## src/rtl/uart_rx_frame.sv

```systemverilog
// UART receive framer: after a confirmed start bit, samples data/parity/stop at bit centres
// on the oversample tick and hands each byte to a one-entry valid/ready holding register.
module uart_rx_frame #(
   parameter int DATA_BITS  = 8,
   parameter int OVERSAMPLE = 8,
   parameter int PARITY_EN  = 0,
   parameter int PARITY_ODD = 0
) (
   input  logic                 clk,
   input  logic                 rst,
   input  logic                 bd8_rate,
   input  logic                 rx,
   input  logic                 start_ok,
   input  logic                 start_bit,
   output logic [DATA_BITS-1:0] rx_data,
   output logic                 rx_valid,
   input  logic                 rx_ready,
   output logic                 frame_err,
   output logic                 parity_err,
   output logic                 overrun,
   input  logic                 clr_err,
   output logic                 busy,
   output logic [1:0]           dbg_state
);

   localparam int TW = (OVERSAMPLE > 1) ? $clog2(OVERSAMPLE) : 1;
   localparam int BW = (DATA_BITS > 1) ? $clog2(DATA_BITS) : 1;

   typedef enum logic [1:0] {
      S_IDLE   = 2'd0,
      S_DATA   = 2'd1,
      S_PARITY = 2'd2,
      S_STOP   = 2'd3
   } state_t;

   state_t               r_state;
   state_t               w_next;
   logic                 r_rx_meta;
   logic                 r_rx_s;
   logic [TW-1:0]        r_tick_cnt;
   logic [BW-1:0]        r_bit_cnt;
   logic [DATA_BITS-1:0] r_shift;
   logic                 r_perr;
   logic [DATA_BITS-1:0] r_data;
   logic                 r_valid;
   logic                 r_ferr;
   logic                 r_perr_held;
   logic                 r_overrun;
   logic                 w_sample;
   logic                 w_start;
   logic                 w_push;
   logic                 w_pop;
   logic                 w_drop;
   logic                 w_par;

   // Line idles high, so the synchroniser resets to 1 to avoid a fake falling edge.
   always_ff @(posedge clk or posedge rst) begin
      if (rst) begin
         r_rx_meta <= 1'b1;
         r_rx_s    <= 1'b1;
      end else begin
         r_rx_meta <= rx;
         r_rx_s    <= r_rx_meta;
      end
   end

   assign w_sample = (r_state != S_IDLE) && bd8_rate && (r_tick_cnt == TW'(OVERSAMPLE - 1));
   assign w_par    = (^r_shift) ^ r_rx_s ^ (PARITY_ODD != 0);

   always_ff @(posedge clk or posedge rst) begin
      if (rst) r_state <= S_IDLE;
      else     r_state <= w_next;
   end

   always_comb begin
      w_next  = r_state;
      w_start = 1'b0;
      w_push  = 1'b0;
      case (r_state)
         S_IDLE: begin
            if (start_ok && !start_bit) begin
               w_next  = S_DATA;
               w_start = 1'b1;
            end
         end
         S_DATA: begin
            if (w_sample && (r_bit_cnt == BW'(DATA_BITS - 1)))
               w_next = (PARITY_EN != 0) ? S_PARITY : S_STOP;
         end
         S_PARITY: begin
            if (w_sample) w_next = S_STOP;
         end
         S_STOP: begin
            if (w_sample) begin
               w_next = S_IDLE;
               w_push = 1'b1;
            end
         end
         default: w_next = S_IDLE;
      endcase
   end

   // Data arrives LSB first, so shifting in from the top leaves bit 0 in position 0.
   always_ff @(posedge clk or posedge rst) begin
      if (rst) begin
         r_tick_cnt <= '0;
         r_bit_cnt  <= '0;
         r_shift    <= '0;
         r_perr     <= 1'b0;
      end else if (w_start) begin
         r_tick_cnt <= '0;
         r_bit_cnt  <= '0;
         r_shift    <= '0;
         r_perr     <= 1'b0;
      end else if ((r_state != S_IDLE) && bd8_rate) begin
         r_tick_cnt <= w_sample ? '0 : r_tick_cnt + TW'(1);
         if (w_sample && (r_state == S_DATA)) begin
            r_shift   <= {r_rx_s, r_shift[DATA_BITS-1:1]};
            r_bit_cnt <= r_bit_cnt + BW'(1);
         end
         if (w_sample && (r_state == S_PARITY)) r_perr <= w_par;
      end
   end

   // Holding register: a transfer happens on any cycle with rx_valid & rx_ready; a new byte
   // may load in that same cycle, otherwise a byte arriving while full is dropped.
   assign w_pop  = r_valid && rx_ready;
   assign w_drop = w_push && r_valid && !w_pop;

   always_ff @(posedge clk or posedge rst) begin
      if (rst) begin
         r_data      <= '0;
         r_valid     <= 1'b0;
         r_ferr      <= 1'b0;
         r_perr_held <= 1'b0;
         r_overrun   <= 1'b0;
      end else begin
         if (w_push && !w_drop) begin
            r_data      <= r_shift;
            r_ferr      <= ~r_rx_s;
            r_perr_held <= (PARITY_EN != 0) ? r_perr : 1'b0;
            r_valid     <= 1'b1;
         end else if (w_pop) begin
            r_valid <= 1'b0;
         end
         if (w_drop)       r_overrun <= 1'b1;
         else if (clr_err) r_overrun <= 1'b0;
      end
   end

   assign rx_data    = r_data;
   assign rx_valid   = r_valid;
   assign frame_err  = r_ferr;
   assign parity_err = r_perr_held;
   assign overrun    = r_overrun;
   assign busy       = (r_state != S_IDLE);
   assign dbg_state  = r_state;

endmodule

```

## config.mk

```make
export PLATFORM = asap7
export DESIGN_NAME = uart_rx_frame
export DESIGN_NICKNAME = d
export VERILOG_FILES = /design/src/rtl/uart_rx_frame.sv
export SDC_FILE = /design/constraint.sdc
export NUM_CORES = 1
export LEC_CHECK = 0
export BUFFER_PORTS_ARGS = -buffer_cell BUFx4_ASAP7_75t_R
export CAP_MARGIN = 20
export CORE_MARGIN = 1.5
export CORE_UTILIZATION = 60
export CORNER = BC
export CTS_BUF_LIST = BUFx8_ASAP7_75t_R
export CTS_CLUSTER_SIZE = 8
export DETAILED_ROUTE_END_ITERATION = 10
export PLACE_DENSITY = 0.82
export SLEW_MARGIN = 5
export SYNTH_ARGS = -nofsm -noshare
export SYNTH_HDL_FRONTEND = slang
export SYNTH_SLANG_ARGS = --single-unit
```

## constraint.sdc

```tcl
# times in ps, capacitances in fF
create_clock -name clk -period 500 [get_ports clk]
set_clock_uncertainty 10 [all_clocks]
set_input_delay 100 -clock clk [delete_from_list [all_inputs] [get_ports clk]]
set_output_delay 100 -clock clk [all_outputs]
set_load 3 [all_outputs]
```

## asap7_excerpts/config.mk

```make
# From asap7/config.mk (excerpt)
# A value set with ?= is a default, which the design's own settings replace.
export DONT_USE_CELLS          = *x1p*_ASAP7* *xp*_ASAP7*
export DONT_USE_CELLS          += SDF* ICG*
export IO_PLACER_H             ?= M4
export IO_PLACER_V             ?= M5
export MIN_ROUTING_LAYER       ?= M2
export MIN_CLK_ROUTING_LAYER   ?= M4
export MAX_ROUTING_LAYER       ?= M7
```

## asap7_excerpts/tech.lef

```lef
# From asap7/lef/asap7_tech_1x_201209.lef (excerpt)
LAYER M1
  TYPE ROUTING ;
  DIRECTION VERTICAL ;
  PITCH 0.036 ;
  WIDTH 0.018 ;
END M1
LAYER M2
  TYPE ROUTING ;
  DIRECTION HORIZONTAL ;
  WIDTH 0.018 ;
  PITCH 0.045 0.036 ;
END M2
LAYER M3
  TYPE ROUTING ;
  DIRECTION VERTICAL ;
  PITCH 0.036 ;
  WIDTH 0.018 ;
END M3
LAYER M4
  TYPE ROUTING ;
  DIRECTION HORIZONTAL ;
  PITCH 0.048 ;
  WIDTH 0.024 ;
END M4
LAYER M5
  TYPE ROUTING ;
  DIRECTION VERTICAL ;
  PITCH 0.048 ;
  WIDTH 0.024 ;
END M5
LAYER M6
  TYPE ROUTING ;
  DIRECTION HORIZONTAL ;
  PITCH 0.064 ;
  WIDTH 0.032 ;
END M6
LAYER M7
  TYPE ROUTING ;
  DIRECTION VERTICAL ;
  PITCH 0.064 ;
  WIDTH 0.032 ;
  TYPE ROUTING ;
  DIRECTION VERTICAL ;
END M7
# From asap7/lef/asap7sc7p5t_28_R_1x_220121a.lef (excerpt)
SITE asap7sc7p5t
  CLASS CORE ;
  SIZE 0.054 BY 0.270 ;
END asap7sc7p5t
```

## asap7_excerpts/setRC.tcl

```tcl
# From asap7/setRC.tcl (excerpt)
# kohm/um and fF/um, for estimates until the routed wires are extracted.
set_layer_rc -layer M2 -resistance 4.62311E-02 -capacitance 1.84542E-01
set_layer_rc -layer M3 -resistance 3.63251E-02 -capacitance 1.53955E-01
set_layer_rc -layer M4 -resistance 2.03083E-02 -capacitance 1.89434E-01
set_layer_rc -layer M5 -resistance 1.93005E-02 -capacitance 1.71593E-01
set_layer_rc -layer M6 -resistance 1.18619E-02 -capacitance 1.76146E-01
set_layer_rc -layer M7 -resistance 1.25311E-02 -capacitance 1.47030E-01
set_wire_rc -signal -resistance 3.23151E-02 -capacitance 1.73323E-01
set_wire_rc -clock -resistance 5.13971E-02 -capacitance 1.44549E-01
```

## asap7_excerpts/cells.lib

```liberty
/* Parts of the Liberty data used for synthesis and timing (excerpt, values as in the source).
   Cells: for some kinds of gate, the type with the most instances after synthesis of run 1. Some
   cells of the worst setup path after layout of run 1 are included. Some of that path's arcs have
   their delay table, in full. Units and nominal conditions, the same in each file, are given once.
   Everything else is left out. */
/* asap7/lib/NLDM/asap7sc7p5t_INVBUF_RVT_FF_nldm_220122.lib.gz */
library (asap7sc7p5t_INVBUF_RVT_FF_nldm_211120) {
  delay_model : table_lookup;
  capacitive_load_unit (1,ff);
  leakage_power_unit : "1pW";
  time_unit : "1ps";
  voltage_unit : "1V";
  input_threshold_pct_fall : 50;
  input_threshold_pct_rise : 50;
  nom_temperature : 0;
  nom_voltage : 0.77;
  output_threshold_pct_fall : 50;
  output_threshold_pct_rise : 50;
  slew_lower_threshold_pct_fall : 10;
  slew_lower_threshold_pct_rise : 10;
  slew_upper_threshold_pct_fall : 90;
  slew_upper_threshold_pct_rise : 90;
  operating_conditions (PVT_0P77V_0C) {
    process : 1;
    temperature : 0;
    voltage : 0.77;
  }
  lu_table_template (delay_template_7x7_x1) {
    variable_1 : input_net_transition;
    variable_2 : total_output_net_capacitance;
  }
  cell (BUFx4_ASAP7_75t_R) {
    area : 0.10206;
    pin (Y) {
      direction : output;
      function : "A";
      max_capacitance : 184.32;
      timing () {
        related_pin : "A";
        timing_sense : positive_unate;
        timing_type : combinational;
        cell_rise (delay_template_7x7_x1) {
          index_1 ("5, 10, 20, 40, 80, 160, 320");
          index_2 ("2.88, 5.76, 11.52, 23.04, 46.08, 92.16, 184.32");
          values ( \
            "17.9418, 20.6091, 25.1072, 33.219, 48.7811, 79.6383, 141.174", \
            "19.4929, 22.2241, 26.7628, 34.855, 50.4022, 81.2992, 142.764", \
            "22.6094, 25.2545, 29.7397, 37.8495, 53.421, 84.278, 145.832", \
            "27.7883, 30.476, 35.002, 43.107, 58.6292, 89.4103, 150.934", \
            "34.7753, 37.6131, 42.2646, 50.5174, 65.9695, 96.7845, 158.318", \
            "43.6238, 46.7362, 51.6279, 59.911, 75.4447, 106.239, 167.872", \
            "54.4614, 57.9455, 63.2893, 71.9323, 87.4687, 118.128, 179.494" \
          );
        }
      }
    }
    pin (A) {
      direction : input;
      capacitance : 0.581966;
      rise_capacitance : 0.581966;
      fall_capacitance : 0.581489;
    }
  }
  cell (INVx1_ASAP7_75t_R) {
    area : 0.04374;
    leakage_power () {
      value : 32.6162;
    }
    pin (Y) {
      direction : output;
      function : "!A";
      max_capacitance : 46.08;
    }
    pin (A) {
      direction : input;
      capacitance : 0.683716;
      rise_capacitance : 0.683678;
      fall_capacitance : 0.683716;
    }
  }
}
/* asap7/lib/NLDM/asap7sc7p5t_OA_RVT_FF_nldm_211120.lib.gz */
library (asap7sc7p5t_OA_RVT_FF_nldm_211120) {
  cell (OAI21x1_ASAP7_75t_R) {
    area : 0.11664;
    leakage_power () {
      value : 91.5746;
    }
    pin (Y) {
      direction : output;
      function : "(!A1 * !A2) + (!B)";
      max_capacitance : 46.08;
    }
    pin (A1) {
      direction : input;
      capacitance : 1.23921;
      rise_capacitance : 1.23921;
      fall_capacitance : 1.22492;
    }
    pin (A2) {
      direction : input;
      capacitance : 1.07892;
      rise_capacitance : 1.07761;
      fall_capacitance : 1.07892;
    }
    pin (B) {
      direction : input;
      capacitance : 1.37889;
      rise_capacitance : 1.37827;
      fall_capacitance : 1.37889;
    }
  }
}
/* asap7/lib/NLDM/asap7sc7p5t_SIMPLE_RVT_FF_nldm_211120.lib.gz */
library (asap7sc7p5t_SIMPLE_RVT_FF_nldm_250407) {
  lu_table_template (delay_template_7x7) {
    variable_1 : input_net_transition;
    variable_2 : total_output_net_capacitance;
  }
  cell (NAND2x1_ASAP7_75t_R) {
    area : 0.08748;
    pin (Y) {
      direction : output;
      function : "(!A) + (!B)";
      max_capacitance : 46.08;
      timing () {
        related_pin : "B";
        timing_sense : negative_unate;
        timing_type : combinational;
        cell_rise (delay_template_7x7) {
          index_1 ("5, 10, 20, 40, 80, 160, 320");
          index_2 ("0.72, 1.44, 2.88, 5.76, 11.52, 23.04, 46.08");
          values ( \
            "6.22961, 8.31209, 12.2772, 19.9626, 35.14, 65.3641, 125.764", \
            "7.80387, 9.91639, 13.8902, 21.6295, 36.8554, 67.1283, 127.512", \
            "10.0462, 12.84, 17.2648, 25.0184, 40.2995, 70.6058, 131.058", \
            "13.3297, 16.99, 22.7989, 31.8865, 47.2529, 77.6117, 138.115", \
            "18.2496, 23.0692, 30.6842, 42.7136, 61.0688, 91.7357, 152.261", \
            "25.8527, 32.0535, 42.1948, 58.0262, 82.2779, 119.461, 180.477", \
            "38.1517, 46.3585, 59.5284, 80.5217, 112.785, 161.697, 236.168" \
          );
        }
      }
    }
    pin (A) {
      direction : input;
      capacitance : 1.07898;
      rise_capacitance : 1.07898;
      fall_capacitance : 1.04531;
    }
    pin (B) {
      direction : input;
      capacitance : 1.08055;
      rise_capacitance : 1.07894;
      fall_capacitance : 1.08055;
    }
  }
  cell (OR3x1_ASAP7_75t_R) {
    area : 0.08748;
    cell_leakage_power : 72.8067;
    leakage_power () {
      value : 72.8067;
    }
    pin (Y) {
      direction : output;
      function : "(A) + (B) + (C)";
      max_capacitance : 46.08;
    }
    pin (A) {
      direction : input;
      capacitance : 0.653695;
      rise_capacitance : 0.653695;
      fall_capacitance : 0.652467;
    }
    pin (B) {
      direction : input;
      capacitance : 0.613187;
      rise_capacitance : 0.60146;
      fall_capacitance : 0.613187;
    }
    pin (C) {
      direction : input;
      capacitance : 0.646268;
      rise_capacitance : 0.633163;
      fall_capacitance : 0.646268;
    }
  }
}
/* asap7/lib/NLDM/asap7sc7p5t_SEQ_RVT_FF_nldm_220123.lib */
library (asap7sc7p5t_SEQ_RVT_FF_nldm_220123) {
  lu_table_template (delay_template_7x7) {
    variable_1 : input_net_transition;
    variable_2 : total_output_net_capacitance;
  }
  cell (DFFASRHQNx1_ASAP7_75t_R) {
    area : 0.37908;
    leakage_power () {
      value : 190.671;
    }
    pin (QN) {
      direction : output;
      function : "IQN";
      max_capacitance : 46.08;
      timing () {
        related_pin : "CLK";
        timing_sense : non_unate;
        timing_type : rising_edge;
        cell_fall (delay_template_7x7) {
          index_1 ("5, 10, 20, 40, 80, 160, 320");
          index_2 ("0.72, 1.44, 2.88, 5.76, 11.52, 23.04, 46.08");
          values ( \
            "36.5224, 40.4407, 46.7566, 56.3899, 71.9257, 99.6584, 153.253", \
            "38.0546, 41.9779, 48.2945, 57.9249, 73.4601, 101.169, 154.744", \
            "40.8568, 44.7739, 51.0991, 60.73, 76.2625, 103.966, 157.508", \
            "45.0069, 48.9207, 55.2367, 64.8754, 80.4174, 108.155, 161.747", \
            "50.5199, 54.4289, 60.7485, 70.3828, 85.9414, 113.695, 167.257", \
            "57.7569, 61.6462, 67.9493, 77.5765, 93.1119, 120.851, 174.49", \
            "66.8251, 70.6945, 76.9778, 86.5942, 102.135, 129.85, 183.41" \
          );
        }
      }
    }
    pin (CLK) {
      direction : input;
      capacitance : 0.503152;
      rise_capacitance : 0.503152;
      fall_capacitance : 0.502958;
    }
    pin (D) {
      direction : input;
      capacitance : 0.623429;
      rise_capacitance : 0.623429;
      fall_capacitance : 0.620511;
    }
    pin (RESETN) {
      direction : input;
      capacitance : 0.802909;
      rise_capacitance : 0.802909;
      fall_capacitance : 0.800303;
    }
    pin (SETN) {
      direction : input;
      capacitance : 1.16446;
      rise_capacitance : 1.16211;
      fall_capacitance : 1.16446;
    }
    ff (IQN,IQNN) {
      clear : "!SETN";
      clocked_on : "CLK";
      next_state : "!D";
      preset : "!RESETN";
    }
  }
}
```

======== After elaboration in Yosys (flattened, before gate mapping) ========
Cells that the tools add are included.
storage, ports and cells
  flip-flop bits (word level) ............. 29
  input port bits ......................... 8
  output and inout bits ................... 15
  word-level logic and storage cells ...... 64
cells by class
  reductions and logical operators ........ 20
  eq/ne operators ......................... 9
  bitwise gates (word level) .............. 1
  $add $sub $neg .......................... 2
  muxes and demuxes ....................... 22
operators by type and width
  kind                                                 number
  two-way mux 8 bit                                    3
  two-way mux 3 bit                                    6
  nonzero test 2 bit                                   5
  logical AND 1 bit                                    9
  two-way mux 1 bit                                    8
  two-way mux 2 bit                                    4
  != test 2 bit, second input constant                 4
  case mux 2 bit (4 select lines)                      1
  adder 3 x 1 -> 3 bit, second input constant          2
  equality test 3 bit, second input constant           2
  equality test 2 bit, second input constant           2
  AND reduction 4 bit                                  1
  logical NOT 1 bit                                    3
  equality test 2 x 1 -> 1 bit, second input constant  1
  logical NOT 2 bit                                    1
  AND reduction 2 bit                                  1
  NOT 1 bit                                            1

======== Logic depth before layout (Yosys ltp) ========
Gate-level depths: netlist of run 1.
  depth after elaboration ................. 10
  gate-level depth with buffers ........... 6
  depth with buffers taken out ............ 4

======== Worst setup path before layout of run 1 ========
Ideal clock, no wire load.
  path type ............................... input to register
  start ................................... input port bd8_rate
  end ..................................... register r_bit_cnt[1]
  arrival time ............................ 199.8 ps
  slack ................................... 275.4 ps
  cell stages on the path ................. 5
  library setup time ...................... 14.8 ps
  data required time ...................... 475.2 ps
  path buffers ............................ 1
  path through ............................ INVx1 OR5x1 BUFx6f OAI21x1 AND3x2
between the ends
  word-level cells in the longest chain between the ends .. 5
  elaborated cells on any way between the ends .. 6
  those cells by class .................... reduce/logical (6)
RTL lines
  item                             line     RTL
  from (decl)                      11       input logic bd8_rate,
  logical AND 1 bit *              67, 115
  logical AND 1 bit                67       assign w_sample = (r_state != S_IDLE) && bd8_rate && (r_tick_cnt == TW'(OVERSAMPLE - 1));
  logical AND 1 bit                117      if (w_sample && (r_state == S_DATA)) begin
  nonzero test 2 bit (no line)     n/a
  AND reduction 2 bit (no line) *  n/a
  to (signal assigned)             119      r_bit_cnt <= r_bit_cnt + BW'(1);
  to (decl)                        41       logic [BW-1:0] r_bit_cnt;
Mark *: on every way between the ends. The rest lies on a longest branch, timed or not.
A chain may end at the register's enable or synchronous reset.

======== Worst setup path in the final report of run 1 ========
  start ................................... register r_state[1] (netlist: dbg_state[1])
  end ..................................... output port busy
between the ends
  word-level cells in the longest chain between the ends .. 1
RTL lines
  item                    line  RTL
  from (decl)             36    state_t r_state;
  from (signal assigned)  72    else r_state <= w_next;
  nonzero test 2 bit      156   assign busy = (r_state != S_IDLE);
  to (decl)               22    output logic busy,
Every way passes these cells.

======== Use of the excerpt's cells after synthesis of run 1 ========
instances and area
  library cell      number  total area (sq um)
  DFFASRHQNx1       29      10.993
  INVx1             21      0.919
  OR3x1             13      1.137
  OAI21x1           12      1.400
  NAND2x1           3       0.262
  other types (21)  53      5.540
  all cells         131     20.252

======== Slew, load and delay along the final worst setup path of run 1 ========
Loads are pin plus wire capacitance. Wire resistance can move a delay away from a plain table lookup.
start of the path
  path type ............................... register to output
  clock arrival at the launching flip-flop .. 34.3 ps
arc by arc
  library cell  pins       edges         input wire delay (ps)  input slew (ps)  fanout  load capacitance (fF)  arc delay (ps)
  DFFASRHQNx1   CLK -> QN  rise -> fall  0.0                    9.8              6       7.65                   62.4
  NAND2x1       B -> Y     fall -> rise  1.0                    52.0             4       3.21                   26.1
  BUFx4         A -> Y     rise -> rise  0.4                    31.9             1       3.21                   25.9
at the end point
  arrival time ............................ 150.5 ps
  data required time ...................... 390.0 ps
  slack ................................... 239.5 ps

==> metrics.cfg, run 1 <==
[synth]
synth_area_leaders=DFFASRHQNx1, OAI21x1, OR3x1
avgSynthCellArea_sq_um=0.155
synth-seq-cells=29
synth-seq-area-share_pct=54.3
yosysWarnings=1
synth_area_sq_um=20.3
syn-instance-count=131
async_flop_share_pct=100
synth_ff_type=DFFASRHQNx1
synthDominantCellAreaShare_pct=54.3
yosysUniqueCellTypes=26
yosysTopAreaCell=DFFASRHQNx1
synth_commonest_cells=DFFASRHQNx1, INVx1, OR3x1, OAI21x1, AND2x2
yosysMostFrequentCell=DFFASRHQNx1

[detailed_routing]
drt.antenna.violating_nets=0
via_count=1295
routedWlPerCell_microns=1.52
drtPass1Iterations=2
drt-total-wl_microns=343
drt-vias-per-instance=5.76
drc=0
drtIter0Drc=20

[worst_setup_path]
arrival_ps=151
criticalPathCategory=register to primary output
crit_chain=NAND2x1 -> BUFx4
crit_fanout=6
cp-end-kind=primary output
crit_slowest_cell=DFFASRHQNx1
slowest_delay_ps=62
startpoint_type=register
cp_data_required_time_ps=390

[cts]
numClockSinks=29
ctsHoldBuffers=0
numCtsBuffers=5
cts_resized=0
worstSkewPairLatency_ps=35
clkTransAtPathRegs_ps=10
h-tree-depth=2
postCtsSetupRepairBufs=0
cts_max_path_buffers=2
tritoncts=done
root_buffer=BUFx8

[power_and_ir_drop]
powerDensity_nw_per_um2=16400
ir_worst_vdd_uv=10300
p_leak_nw=13.0
power_mw=0.420

[final_layout]
antenna_cells=0
num-fill-cells=150
nets=190
flow.area_growth_from_synthesis_pct=26.5
final_core_util_pct=78.2
drive_gt1_share_pct=29.5

[min_path]
hp-class=register to register

[timing]
setup_ws_ps=239
drv_slew=0
hold_viol=0
slew_headroom_pct=44.7
tightest_slew_ps=177
max_freq_mhz=3840
setup-tns-final_ps=0
rsz0062_at_grt=false
post-route-period-util_pct=52.1
min_period_ps=261
finalSetupViolations=0

[run_status]
outcome=complete, no violations

[placement]
io_buffer_count=21
gp_congestion=0.507
dp_hpwl_microns=259
place_ws_ps=231

[floorplan]
die_y_microns=8.81
boundaryPins=23
die_w_microns=8.81
row_count=21
initial_utilization_pct=61.8
die-area_sq_um=77.6
core-area_sq_um=32.8

[flow_run]
drv_cap=0

[global_routing]
grt_max_degree=30
grt.overflow.total=0
grt_pass1_vias=1210
track_usage_pct=5.80
grt_pass1_wl_microns=567

==> path summary, 6_finish.rpt <==
check / startpoint / depth (start not counted) / slack (ps) / end
min: r_rx_meta / 1 / 21 / r_rx_s
max in group asynchronous: rst / 2 / 312 / r_rx_meta
max reg2reg: r_tick_cnt[1] / 4 / 278 / dbg_state[1]
min in group asynchronous: rst / 2 / 105 / rx_data[6]
max: dbg_state[1] / 2 / 239 / busy
min reg2reg: r_rx_meta / 1 / 21 / r_rx_s
==> state kept, by name, indices dropped and copies added, names as in the netlist <==
| name | cells |
|---|---|
| rx_data | 8 |
| r_bit_cnt | 3 |
| r_tick_cnt | 3 |
| rx_valid | 1 |
| r_shift | 8 |
| r_rx_s | 1 |
| r_rx_meta | 1 |
| dbg_state | 2 |
| frame_err | 1 |
| overrun | 1 |
==> through the flow <==
stage,hold WS (ps),instances,area [sq um]
finish,21.3,225,25.6
global route,22.2,225,25.6
global placement,21.0,217,24.3
CTS,21.4,225,25.6
floorplan,20.8,159,21.5
detailed placement,21.2,217,24.3
==> cell usage in the layout (no fill, tap or decap), types with 3 or more instances in the layout <==
cell / n
AND2x2: 11
AOI21x1: 8
BUFx4: 21
BUFx8: 7
DFFASRHQNx1: 29
INVx1: 21
NAND2x1: 3
NOR2x1: 3
OAI21x1: 12
OR2x2: 5
OR3x1: 13
TIEHIx1: 29
==> where the power goes <==
part | switching [mW] | internal (mW)
clock network | 0.0322 | 0.0635
registers | 0.0381 | 0.131
logic | 0.0719 | 0.0833
==> cell families after synthesis <==
| group | count (synthesis) | synth area share (%) |
|---|---|---|
| xor+xnor | 2 | 1.58 |
| simple gates | 46 | 22.2 |
| other cells | 2 | 0.432 |
| flops | 29 | 54.3 |
| compound gates | 25 | 14.1 |
| buf+inv | 27 | 7.42 |
==> routing by layer <==
metal	GRT usage, %	up-vias	routed length, microns
M1	-	493	-
M2	11.7	698	113
M3	12.1	86	184
M4	2.48	18	32
M5	2.12	0	13
M6	0	0	0
M7	0	-	0
==> critical path, delay by kind of cell (launching register included) <==
| family | cells | cell delay, ps |
|---|---|---|
| DFF | 1 | 62 |
| buffers and inverters | 1 | 26 |
| and+or+nand+nor | 1 | 26 |
==> area by class of cell <==
class / instances / area (sq um) / area share (%)
inverter: 22 / 0.991 / 3.87
sequential: 29 / 11.0 / 42.9
timing repair buffer: 21 / 2.14 / 8.37
clock buffer: 7 / 1.22 / 4.78
tie: 30 / 1.31 / 5.12
multi-input combinational: 73 / 7.67 / 29.9
clock inverter: 1 / 0.0583 / 0.228
tap: 42 / 1.22 / 4.78
No activity file was read; power rests on OpenSTA's default activity.
==> inputs of run 2 (changes only) <==
CORE_UTILIZATION = 53   (was 60)
PLACE_DENSITY = 0.77   (was 0.82)
clock period = 220 ps   (was 500 ps; I/O delays follow)
==> run 2 against run 1 <==
Wire length down 4.4%. Critical path depth rose by 1. Sequential cell count did not move. Core utilization down 7.4 points. Register-to-register slack worse by 250 ps. Total power increased by 120%. Clock-buffer cell count decreased by 1. First-iteration DRC count rose by 55%. Clock power rose by 99%.
==> metrics.cfg, run 2 (synthesis gave the netlist of run 1 again) <==
[power_and_ir_drop]
powerDensity_nw_per_um2=36000
ir_worst_vdd_uv=8200
p_leak_nw=13.3
power_mw=0.932

[detailed_routing]
wl_m4_microns=23
drc=0
routedWlPerCell_microns=1.43
routed.top_layer=M5
via_count=1272
wl_m3_microns=165
drtPass1Iterations=3
drtIter0Drc=31
drt-vias-per-instance=5.53
drt-total-wl_microns=328
m2_length_microns=127
drt.antenna.violating_nets=0

[final_layout]
final_cells=230
final_cell_mix=DFFASRHQNx1, TIEHIx1, INVx1
drive_gt1_share_pct=30.1
antenna_cells=0
num-fill-cells=176
nets=194
flow.area_growth_from_synthesis_pct=27.9
fin_area_sq_um=25.9

[worst_setup_path]
arrival_ps=141
cp-end-kind=primary output
crit_start=dbg_state[1]
r2r_slack_ps=28
r2r_start=r_tick_cnt[1]
endpoint=busy
r2r.worst_path.cells=4
startpoint_type=register
cp_data_required_time_ps=166
reg2reg_to=r_shift[0]
criticalPathCategory=register to primary output
crit_fanout=5

[timing]
hold_viol=0
max_freq_mhz=5140
rsz0062_at_grt=false
min_period_ps=195
setup-tns-final_ps=0
hold_ws_ps=3.91
slew_headroom_pct=69.4
tightest_slew_ps=97.9
post-route-period-util_pct=88.4
drv_slew=0
finalSetupViolations=0

[cts]
cts_max_path_buffers=2
numClockSinks=29
postCtsSetupRepairBufs=0
h-tree-depth=2
worstSkewPairLatency_ps=35
clkTransAtPathRegs_ps=10
root_buffer=BUFx8
ctsHoldBuffers=0
tritoncts=done
cts_resized=0
numCtsBuffers=5

[placement]
gp_congestion=0.490
io_buffer_count=21
placed_area_sq_um=24.8
dp_hpwl_microns=259
placed_cells=223

[global_routing]
grt_max_degree=17
grt_pass1_wl_microns=567
track_usage_pct=5.18
grt.overflow.total=0
grt_pass1_vias=1226

[floorplan]
die-area_sq_um=84.3
boundaryPins=23
core-area_sq_um=36.6
initial_utilization_pct=55.4
row_count=22
die_w_microns=9.18
die_y_microns=9.18

[run_status]
outcome=complete, no violations

[min_path]
hp-class=input port to register

[flow_run]
drv_cap=0

[run 2: changes by cell type in the layout (fill, tap and decap cells not counted)]
cell and change:
BUFx3 +3, BUFx6f +1, BUFx8 -1, INVx1 +1, INVx2 -1
[run 2: where the power goes]
group          internal (mW)  leakage [nW]  switching (mW)
Sequential             0.298          3.37          0.0755
Combinational          0.197          9.01           0.172
Clock                  0.124         0.930          0.0662
Total                  0.618          13.3           0.313
[run 2: how the worst min path moves through the flow]
stage              start        end  depth (start not counted)
4_1_cts               rx  r_rx_meta                          1
2_1_floorplan  r_rx_meta     r_rx_s                          1
6_report              rx  r_rx_meta                          1
3_3_place_gp   r_rx_meta     r_rx_s                          1
5_1_grt               rx  r_rx_meta                          1
3_5_place_dp   r_rx_meta     r_rx_s                          1
[run 2: per-stage QoR]
| step | utilization, % | setup WS (ps) |
|---|---|---|
| after floorplan | - | 30.3 |
| after global placement | 67.8 | 33.9 |
| after detailed placement | 67.8 | 31.5 |
| after CTS | 70.8 | 27.1 |
| after global routing | 70.8 | 22.5 |
| final | 70.8 | 25.5 |
[run 2: critical path, stage by stage, from the launching register on]
cell and delay, ps:
DFFASRHQNx1 43, BUFx3 21, NAND2x1 16, BUFx4 24
[run 2: final cells by class]
class,count,area [sq um],area share (%)
clock buffer,6,1.05,4.05
clock inverter,1,0.0437,0.169
inverter,22,0.991,3.83
multi-input combinational,73,7.67,29.6
sequential,29,11.0,42.5
tap,44,1.28,4.95
tie,30,1.31,5.07
timing repair buffer,25,2.55,9.85
[run 2: routing by layer]
metal | track usage, % | up-vias
M1 | - | 500
M2 | 11.1 | 694
M3 | 9.64 | 61
M4 | 2.71 | 17
M5 | 1.92 | 0
M6 | 0 | 0
M7 | 0 | -
